--- src/rtl/rf_pkg.sv ---
`default_nettype none
// ============================================================================
//  Module  : rf_pkg
//  Purpose : Shared types and helpers for the rename register file.
//            - rename_entry_t : one rename-table entry {busy, ROB tag}
//            - ckpt_mask_t    : one bit per checkpoint slot
//            - RF_X0          : index of the hard-wired zero register
//            - port_lsb()     : LSB of port k inside a packed multi-port bus
//  Revision: 1.0 - initial release
// ============================================================================
package rf_pkg;

    localparam int RF_ROB_WIDTH = 4;
    localparam int RF_CKPT_NUM  = 4;
    localparam int RF_X0        = 0;

    typedef struct packed {
        logic                    busy;
        logic [RF_ROB_WIDTH-1:0] tag;
    } rename_entry_t;

    typedef logic [RF_CKPT_NUM-1:0] ckpt_mask_t;

    function automatic int port_lsb(input int port, input int width);
        return port * width;
    endfunction

endpackage
`default_nettype wire

--- src/rtl/rf_ckpt_alloc.sv ---
`default_nettype none
// ============================================================================
//  Module  : rf_ckpt_alloc
//  Purpose : Checkpoint slot allocator for the rename register file.
//            Tracks which slots hold a live snapshot, hands out the lowest
//            free slot, and keeps relative allocation age so a restore can
//            free every slot allocated after the restored one.
//  Ports   : clkIn/rstIn (sync, active-low), rdyIn (enable), clrIn (flush)
//            saveIn             - allocate ckptId this cycle (pre-qualified)
//            resolveFlag/Id     - free one slot
//            restoreFlag/Id     - free the slot and all younger slots
//            ckptId / ckptFull  - lowest free slot / no free slot
//  Revision: 1.0 - initial release
// ============================================================================
module rf_ckpt_alloc
    import rf_pkg::*;
#(
    parameter int CKPT_NUM   = RF_CKPT_NUM,
    parameter int CKPT_WIDTH = 2
) (
    input  logic                  clkIn,
    input  logic                  rstIn,
    input  logic                  rdyIn,
    input  logic                  clrIn,
    input  logic                  saveIn,
    input  logic                  resolveFlag,
    input  logic [CKPT_WIDTH-1:0] resolveId,
    input  logic                  restoreFlag,
    input  logic [CKPT_WIDTH-1:0] restoreId,
    output logic [CKPT_WIDTH-1:0] ckptId,
    output logic                  ckptFull
);

    ckpt_mask_t r_valid;
    // r_older[i][j] = 1 when slot j was allocated before slot i.
    ckpt_mask_t r_older [CKPT_NUM];
    ckpt_mask_t w_younger;
    ckpt_mask_t w_validNext;

    // Lowest free slot; scanning downward lets the lowest index win.
    always_comb begin
        ckptId = '0;
        for (int i = CKPT_NUM - 1; i >= 0; i--) begin
            if (!r_valid[i]) begin
                ckptId = CKPT_WIDTH'(i);
            end
        end
    end

    assign ckptFull = &r_valid;

    always_comb begin
        for (int j = 0; j < CKPT_NUM; j++) begin
            w_younger[j] = r_valid[j] & r_older[j][restoreId];
        end
    end

    always_comb begin
        w_validNext = r_valid;
        if (restoreFlag) begin
            w_validNext = r_valid & ~w_younger & ~(ckpt_mask_t'(1) << restoreId);
        end else if (saveIn) begin
            w_validNext[ckptId] = 1'b1;
        end
        if (resolveFlag) begin
            w_validNext[resolveId] = 1'b0;
        end
    end

    always_ff @(posedge clkIn) begin
        if (!rstIn) begin
            r_valid <= '0;
            for (int i = 0; i < CKPT_NUM; i++) begin
                r_older[i] <= '0;
            end
        end else if (rdyIn) begin
            r_valid <= clrIn ? '0 : w_validNext;
            if (saveIn) begin
                // New slot is the youngest: nobody is younger than it, and
                // every currently live slot is older than it.
                for (int j = 0; j < CKPT_NUM; j++) begin
                    r_older[j][ckptId] <= 1'b0;
                end
                r_older[ckptId] <= r_valid;
            end
        end
    end

endmodule
`default_nettype wire

--- src/rtl/rename_register_file.sv ---
`default_nettype none
// ============================================================================
//  Module  : rename_register_file
//  Purpose : Architectural register file with a ROB-tag rename table and a
//            bank of rename-table checkpoints for branch recovery.
//  Ports   : clkIn, rstIn (sync, active-low), rdyIn (enable), clrIn (flush)
//            issueFlag/Reg/ROB  - rename rd to a ROB tag
//            rsFlag -> rsBusy/rsData/rsRename : READ_PORTS combinational reads
//            writeFlag/Src/Reg/Data : ROB commit
//            ckptSave, ckptId, ckptFull : checkpoint save / allocation state
//            resolveFlag/Id, restoreFlag/Id : branch resolve / mispredict
//  Config  : RF_BYPASS_EN - when defined, reads see a same-cycle matching
//            commit (data = writeData, busy = 0).
//  Revision: 1.0 - initial release
// ============================================================================
module rename_register_file
    import rf_pkg::*;
#(
    parameter int ROB_WIDTH  = RF_ROB_WIDTH,
    parameter int REG_WIDTH  = 5,
    parameter int READ_PORTS = 2,
    parameter int CKPT_NUM   = RF_CKPT_NUM,
    parameter int CKPT_WIDTH = 2
) (
    input  logic                            clkIn,
    input  logic                            rstIn,
    input  logic                            rdyIn,
    input  logic                            clrIn,
    input  logic                            issueFlag,
    input  logic [REG_WIDTH-1:0]            issueReg,
    input  logic [ROB_WIDTH-1:0]            issueROB,
    input  logic [READ_PORTS*REG_WIDTH-1:0] rsFlag,
    output logic [READ_PORTS-1:0]           rsBusy,
    output logic [READ_PORTS*32-1:0]        rsData,
    output logic [READ_PORTS*ROB_WIDTH-1:0] rsRename,
    input  logic                            writeFlag,
    input  logic [ROB_WIDTH-1:0]            writeSrc,
    input  logic [REG_WIDTH-1:0]            writeReg,
    input  logic [31:0]                     writeData,
    input  logic                            ckptSave,
    output logic [CKPT_WIDTH-1:0]           ckptId,
    output logic                            ckptFull,
    input  logic                            resolveFlag,
    input  logic [CKPT_WIDTH-1:0]           resolveId,
    input  logic                            restoreFlag,
    input  logic [CKPT_WIDTH-1:0]           restoreId
);

    localparam int c_NREG = 2 ** REG_WIDTH;

    rename_entry_t r_table [c_NREG];
    logic [31:0]   r_data  [c_NREG];
    rename_entry_t r_ckpt  [CKPT_NUM][c_NREG];

    rename_entry_t w_liveCommit [c_NREG];
    rename_entry_t w_liveNext   [c_NREG];
    rename_entry_t w_ckptCommit [CKPT_NUM][c_NREG];
    logic          w_saveEn;

    // A save is dropped on restore, flush, or when every slot is taken.
    assign w_saveEn = rdyIn & ckptSave & ~restoreFlag & ~clrIn & ~ckptFull;

    rf_ckpt_alloc #(
        .CKPT_NUM   (CKPT_NUM),
        .CKPT_WIDTH (CKPT_WIDTH)
    ) u_alloc (
        .clkIn       (clkIn),
        .rstIn       (rstIn),
        .rdyIn       (rdyIn),
        .clrIn       (clrIn),
        .saveIn      (w_saveEn),
        .resolveFlag (resolveFlag),
        .resolveId   (resolveId),
        .restoreFlag (restoreFlag),
        .restoreId   (restoreId),
        .ckptId      (ckptId),
        .ckptFull    (ckptFull)
    );

    // Commit clears busy only when the entry still waits on this exact tag;
    // a younger rename of the same register must stay busy.
    always_comb begin
        for (int i = 0; i < c_NREG; i++) begin
            w_liveCommit[i] = r_table[i];
            if (writeFlag && writeReg == REG_WIDTH'(i) &&
                r_table[i].busy && r_table[i].tag == writeSrc) begin
                w_liveCommit[i].busy = 1'b0;
            end
            for (int c = 0; c < CKPT_NUM; c++) begin
                w_ckptCommit[c][i] = r_ckpt[c][i];
                if (writeFlag && writeReg == REG_WIDTH'(i) &&
                    r_ckpt[c][i].busy && r_ckpt[c][i].tag == writeSrc) begin
                    w_ckptCommit[c][i].busy = 1'b0;
                end
            end
        end
    end

    // Restore replaces the whole table; otherwise the issue overrides commit.
    always_comb begin
        for (int i = 0; i < c_NREG; i++) begin
            if (restoreFlag) begin
                w_liveNext[i] = w_ckptCommit[restoreId][i];
            end else begin
                w_liveNext[i] = w_liveCommit[i];
                if (issueFlag && issueReg == REG_WIDTH'(i) && i != RF_X0) begin
                    w_liveNext[i] = '{busy: 1'b1, tag: issueROB};
                end
            end
        end
    end

    always_ff @(posedge clkIn) begin
        if (!rstIn) begin
            for (int i = 0; i < c_NREG; i++) begin
                r_table[i] <= '0;
                r_data[i]  <= '0;
            end
        end else if (rdyIn) begin
            if (writeFlag && writeReg != REG_WIDTH'(RF_X0)) begin
                r_data[writeReg] <= writeData;
            end
            for (int i = 0; i < c_NREG; i++) begin
                r_table[i].busy <= clrIn ? 1'b0 : w_liveNext[i].busy;
                r_table[i].tag  <= w_liveNext[i].tag;
            end
        end
    end

    // Snapshot contents need no reset: a slot is only read while valid.
    always_ff @(posedge clkIn) begin
        if (rstIn && rdyIn) begin
            for (int c = 0; c < CKPT_NUM; c++) begin
                for (int i = 0; i < c_NREG; i++) begin
                    r_ckpt[c][i] <= (w_saveEn && ckptId == CKPT_WIDTH'(c)) ?
                                    w_liveNext[i] : w_ckptCommit[c][i];
                end
            end
        end
    end

    for (genvar k = 0; k < READ_PORTS; k++) begin : g_read_port
        logic [REG_WIDTH-1:0] w_idx;
        rename_entry_t        w_entry;
        logic                 w_isX0;
        logic                 w_byp;

        assign w_idx   = rsFlag[port_lsb(k, REG_WIDTH) +: REG_WIDTH];
        assign w_entry = r_table[w_idx];
        assign w_isX0  = (w_idx == REG_WIDTH'(RF_X0));
`ifdef RF_BYPASS_EN
        assign w_byp   = writeFlag && writeReg == w_idx && !w_isX0 &&
                         w_entry.tag == writeSrc;
`else
        assign w_byp   = 1'b0;
`endif
        assign rsBusy[k] = !w_isX0 && w_entry.busy && !w_byp;
        assign rsData[port_lsb(k, 32) +: 32] =
            w_isX0 ? 32'd0 : (w_byp ? writeData : r_data[w_idx]);
        assign rsRename[port_lsb(k, ROB_WIDTH) +: ROB_WIDTH] =
            w_isX0 ? '0 : w_entry.tag;
    end

endmodule
`default_nettype wire

--- config.mk ---
export PLATFORM = asap7
export DESIGN_NAME = rename_register_file
export DESIGN_NICKNAME = d
export VERILOG_FILES = /design/src/rtl/rf_pkg.sv /design/src/rtl/rf_ckpt_alloc.sv /design/src/rtl/rename_register_file.sv
export SDC_FILE = /design/constraint.sdc
export NUM_CORES = 2
export LEC_CHECK = 0
export BUFFER_PORTS_ARGS = -buffer_cell BUFx2_ASAP7_75t_R
export CAP_MARGIN = 15
export CORE_MARGIN = 1
export CORE_UTILIZATION = 40
export CORNER = BC
export DETAILED_ROUTE_END_ITERATION = 16
export PLACE_DENSITY = 0.63
export SLEW_MARGIN = 20
export SYNTH_ARGS = -nofsm -noshare
export SYNTH_HDL_FRONTEND = slang
export SYNTH_SLANG_ARGS = --single-unit
export TNS_END_PERCENT = 10
--- constraint.sdc ---
# times in ps, capacitances in fF
create_clock -name clkIn -period 195 [get_ports clkIn]
set_input_delay 19.5 -clock clkIn [delete_from_list [all_inputs] [get_ports clkIn]]
set_output_delay 19.5 -clock clkIn [all_outputs]
set_load 1 [all_outputs]
==> impl_results.rst <==
.. list-table::
   :header-rows: 1

   * - Metric
     - Value
   * - Setup slack of the critical path after layout
     - -124.7 ps
   * - Maximum number of pins on one net before global-route repair
     - 123
   * - Die Ht
     - approximately 66 um
   * - Fmax achieved
     - between 3 and 4 GHz
   * - Category of the most critical setup path
     - reg2out
   * - Final worst path period share
     - 163.9%
   * - Worst setup timing slack at the placement stage
     - -83.08 ps
   * - Slew at the pin closest to its max-slew limit
     - roughly 180 ps
   * - Initial Util
     - 40.19%
   * - Part of the total power dissipated in the clock network
     - 39.1%
   * - Failing checks
     - negative setup slack
   * - Crit Path Max Fanout
     - 2
   * - GRT Overall Usage
     - around 14%
   * - Worst relative slew slack
     - between 40 and 50%
   * - Worst-case clock skew
     - 14.55 ps
   * - Async set-or-reset flop fraction in the synthesized netlist
     - 0%
   * - Count of H-tree levels built during CTS
     - 3
   * - Hold path start
     - ckptSave
   * - Final RePlAce weighted congestion
     - approximately 0.64
   * - Top post-synthesis cells by area
     - DFFHQNx1_ASAP7_75t_R (32%), AO21x1_ASAP7_75t_R (9.3%), OA211x2_ASAP7_75t_R (8.0%), NAND2x1_ASAP7_75t_R (7.2%), AND3x1_ASAP7_75t_R (6.5%)
   * - Worst path required time
     - roughly 180 ps
   * - Endpoints failing setup
     - 330
   * - Cell at the root of the clock tree
     - BUFx16f_ASAP7_75t_R
   * - Flop2flop setup slack
     - -38 ps
   * - Count of routing violations after the opening detailed-route iteration
     - around 3500
   * - Via count of the first global-routing pass
     - 113319
   * - Post-DR vias/cell
     - between 8 and 9
   * - Total power density per cell area
     - 19690 nW/um^2
   * - Post-DP HPWL
     - 39190 um
   * - Worst IR Drop VDD
     - approximately 19000 uV
   * - CTS tree
     - done
   * - Status
     - finished, violations left
   * - Sequential cell area fraction in the yosys report
     - 32.22%
   * - Antenna Nets Post-Route
     - 0
   * - Number of buffers inserted during clock tree synthesis
     - 106
   * - Mapped Cells
     - approximately 14000
   * - Area of the mapped netlist
     - ~1600 um^2
   * - DRC Markers
     - 0
   * - Detail-routed net length per standard cell
     - 3.532 um
   * - Number of hold violations in the final report
     - 0
   * - Fraction of layout instances using a drive strength above 1
     - between 30% and 40%
   * - Via count
     - around 140k
   * - Proportion of power drawn by flip-flops and latches
     - 41.4%
   * - Die footprint
     - roughly 4300 um^2
   * - Total grt overflow
     - 0
   * - Number of cells after detailed placement
     - 14857
   * - Synth Flop Type
     - DFFHQNx1_ASAP7_75t_R
   * - Library cells used by synthesis
     - 47
   * - Top-level port count
     - 150
   * - Cell-internal power
     - roughly 27 mW
   * - Antenna Cells
     - 0
   * - Total routed wirelength
     - 54380 um
   * - Period minus WS final
     - 319.7 ps
   * - Number of buffers added on ports
     - 149
   * - Horizontal extent of the die
     - about 66 um
   * - Number of max-slew violations in the final report
     - 0
   * - Share of the synthesized area in the top cell type
     - between 30 and 40%
   * - CP Launch Type
     - register
   * - Wire length of the first global-routing pass
     - ~75000 um
   * - Syn nets
     - ~14000
   * - Sw Pwr
     - around 9.5 mW
   * - Deepest clock path buffer count
     - 4
   * - Warning count from the yosys run
     - 1
   * - Total number of clock tree sinks
     - ~1800
   * - Synth area leader
     - DFFHQNx1_ASAP7_75t_R
   * - Number of violations of the max-capacitance limit
     - 0
   * - Crit path launch
     - r_table[8][3]
   * - CP endpoint kind
     - output port
   * - Clock latency on the worst-skew pair
     - roughly 110 ps
   * - Static leakage power
     - between 1000 and 1500 nW
   * - Class of the tightest hold or removal check
     - in2reg
   * - Combinational group share of total power
     - between 10% and 20%
   * - Post-layout instance count excluding filler cells
     - 15397
   * - Area growth syn-to-layout
     - 12.41%
   * - Area of the placeable core
     - ~4100 um^2
   * - First-pass iteration count of the detailed router
     - 8
   * - Mean post-synth cell area
     - ~0.12 um^2
   * - Seq cells post-synth
     - ~1800
   * - Post-layout net count
     - approximately 15000
   * - Area of all placed cells without fillers
     - ~1800 um^2
   * - Count of standard-cell rows
     - 236
   * - Cell area after placement
     - 1749 um^2
   * - Switching part of the total power
     - about a quarter
   * - Source of the worst register-to-register timing path
     - u_alloc.r_valid[0]
   * - RSZ-0062 raised after global routing
     - yes
   * - Arrival time of the worst setup path
     - about 300 ps
   * - CTS clock-pin slew for the worst setup and hold paths
     - approximately 17 ps
repair_timing:
action                                  4_1_cts  5_1_grt
endpoints found under the setup margin      242      497
pin swaps                                   157      161
endpoints found under the hold margin      1682        0
gates resized for setup                     123       63
setup buffers                                12       18
hold buffers                                320        0
sequential cells by signal, summed over array words and instances (netlist names):
register,count
r_ckpt,640
r_data,992
r_table,160
u_alloc.r_older,12
u_alloc.r_valid,4
synthesized netlist by cell type (23+ instances only):
cell type and instances:
AO221x1_ASAP7_75t_R 73, OAI22x1_ASAP7_75t_R 275, AND5x1_ASAP7_75t_R 37, AND4x1_ASAP7_75t_R 204
NOR2x1_ASAP7_75t_R 269, AO32x1_ASAP7_75t_R 52, OA31x2_ASAP7_75t_R 64, AO21x1_ASAP7_75t_R 1741
BUFx3_ASAP7_75t_R 186, OR3x1_ASAP7_75t_R 619, DFFHQNx1_ASAP7_75t_R 1808, XOR2x2_ASAP7_75t_R 632
OA21x2_ASAP7_75t_R 337, OAI21x1_ASAP7_75t_R 159, BUFx2_ASAP7_75t_R 1162, NAND2x1_ASAP7_75t_R 1352
BUFx6f_ASAP7_75t_R 23, AND3x1_ASAP7_75t_R 1212, INVx1_ASAP7_75t_R 1379, AOI221x1_ASAP7_75t_R 48
AO22x1_ASAP7_75t_R 128, OA211x2_ASAP7_75t_R 1122, OR2x2_ASAP7_75t_R 138, AOI21x1_ASAP7_75t_R 76
AND2x2_ASAP7_75t_R 435
cells by family after synthesis:
kind of cell	count (synthesis)	synth area share (%)
AOI/OAI and AO/OA	4137	27.66
xor gates and xnor gates	640	6.274
DFF	1808	32.22
and+or+nand+nor	4327	23.64
buffers and inverters	2771	10.19
per-layer routing:
metal | wire, um | GRT usage (%) | share of wire (%)
M4 | 7726 | 4.037 | 14
M3 | 26280 | 29.42 | 48
M2 | 19050 | 33.64 | 35
M7 | 18 | 0.04039 | 0.033
M6 | 50 | 0.06755 | 0.092
M5 | 1262 | 2.108 | 2.3
through the flow:
| stage | power, mW | hold WS (ps) | setup TNS, ps | utilization [%] |
|---|---|---|---|---|
| after global routing | 36.77 | 13.51 | -12214 | 45.18 |
| after detailed placement | 22.24 | 34.50 | -54941 | 42.97 |
| after global placement | 22.23 | 34.26 | -55569 | 42.97 |
| after floorplan | 20.66 | 23.08 | -798.3 | - |
| final | 36.21 | 15.10 | -10969 | 45.18 |
| after CTS | 36.10 | 0.007425 | -13736 | 45.10 |
worst max-delay path, stage by stage (launching register included):
cell and delay [ps]:
DFFHQNx1_ASAP7_75t_R 48, INVx1_ASAP7_75t_R 12, OA211x2_ASAP7_75t_R 23, OR3x1_ASAP7_75t_R 22, AO33x2_ASAP7_75t_R 32, AO32x1_ASAP7_75t_R 33
BUFx3_ASAP7_75t_R 18
power by group through the flow:
| stage | registers [mW] | clock network [mW] | logic, mW |
|---|---|---|---|
| floorplan | 15.4 | 0 | 5.25 |
| global placement | 15.5 | 0 | 6.78 |
| detailed placement | 15.5 | 0 | 6.79 |
| CTS | 15.0 | 14.1 | 6.98 |
| global route | 15.0 | 14.5 | 7.28 |
| finish | 15.0 | 14.1 | 7.09 |
final cells by class:
type	instances	area [um^2]
multi-input combinational	9104	944.3
sequential	1808	527.5
clock inverter	35	4.841
tap	710	20.70
fill	20338	2231
timing repair buffer	2198	226.1
inverter	1387	61.13
clock buffer	155	54.59
path summary, 6_finish.rpt:
kind                            cells past startpoint                    end
worst max-delay path                                6            rsRename[3]
worst min-delay path                                9  u_alloc.r_older[0][1]
worst max register to register                      7         r_ckpt[3][112]
worst min register to register                      1         r_ckpt[1][119]
cells in the final DEF, fill, tap and decap left out, drive strengths merged, types with 138 or more instances in the layout:
master	netlist	final
BUF	1384	2353
AND2	437	437
DFFHQN	1808	1808
OAI22	275	275
AO21	1746	1746
OR3	619	619
NOR2	271	271
OA21	337	337
OA211	1122	1122
AND4	204	204
XOR2	632	632
OR2	138	138
AND3	1213	1213
OAI21	159	159
NAND2	1364	1364
INV	1387	1416
Power figures use the tool's default switching activity.
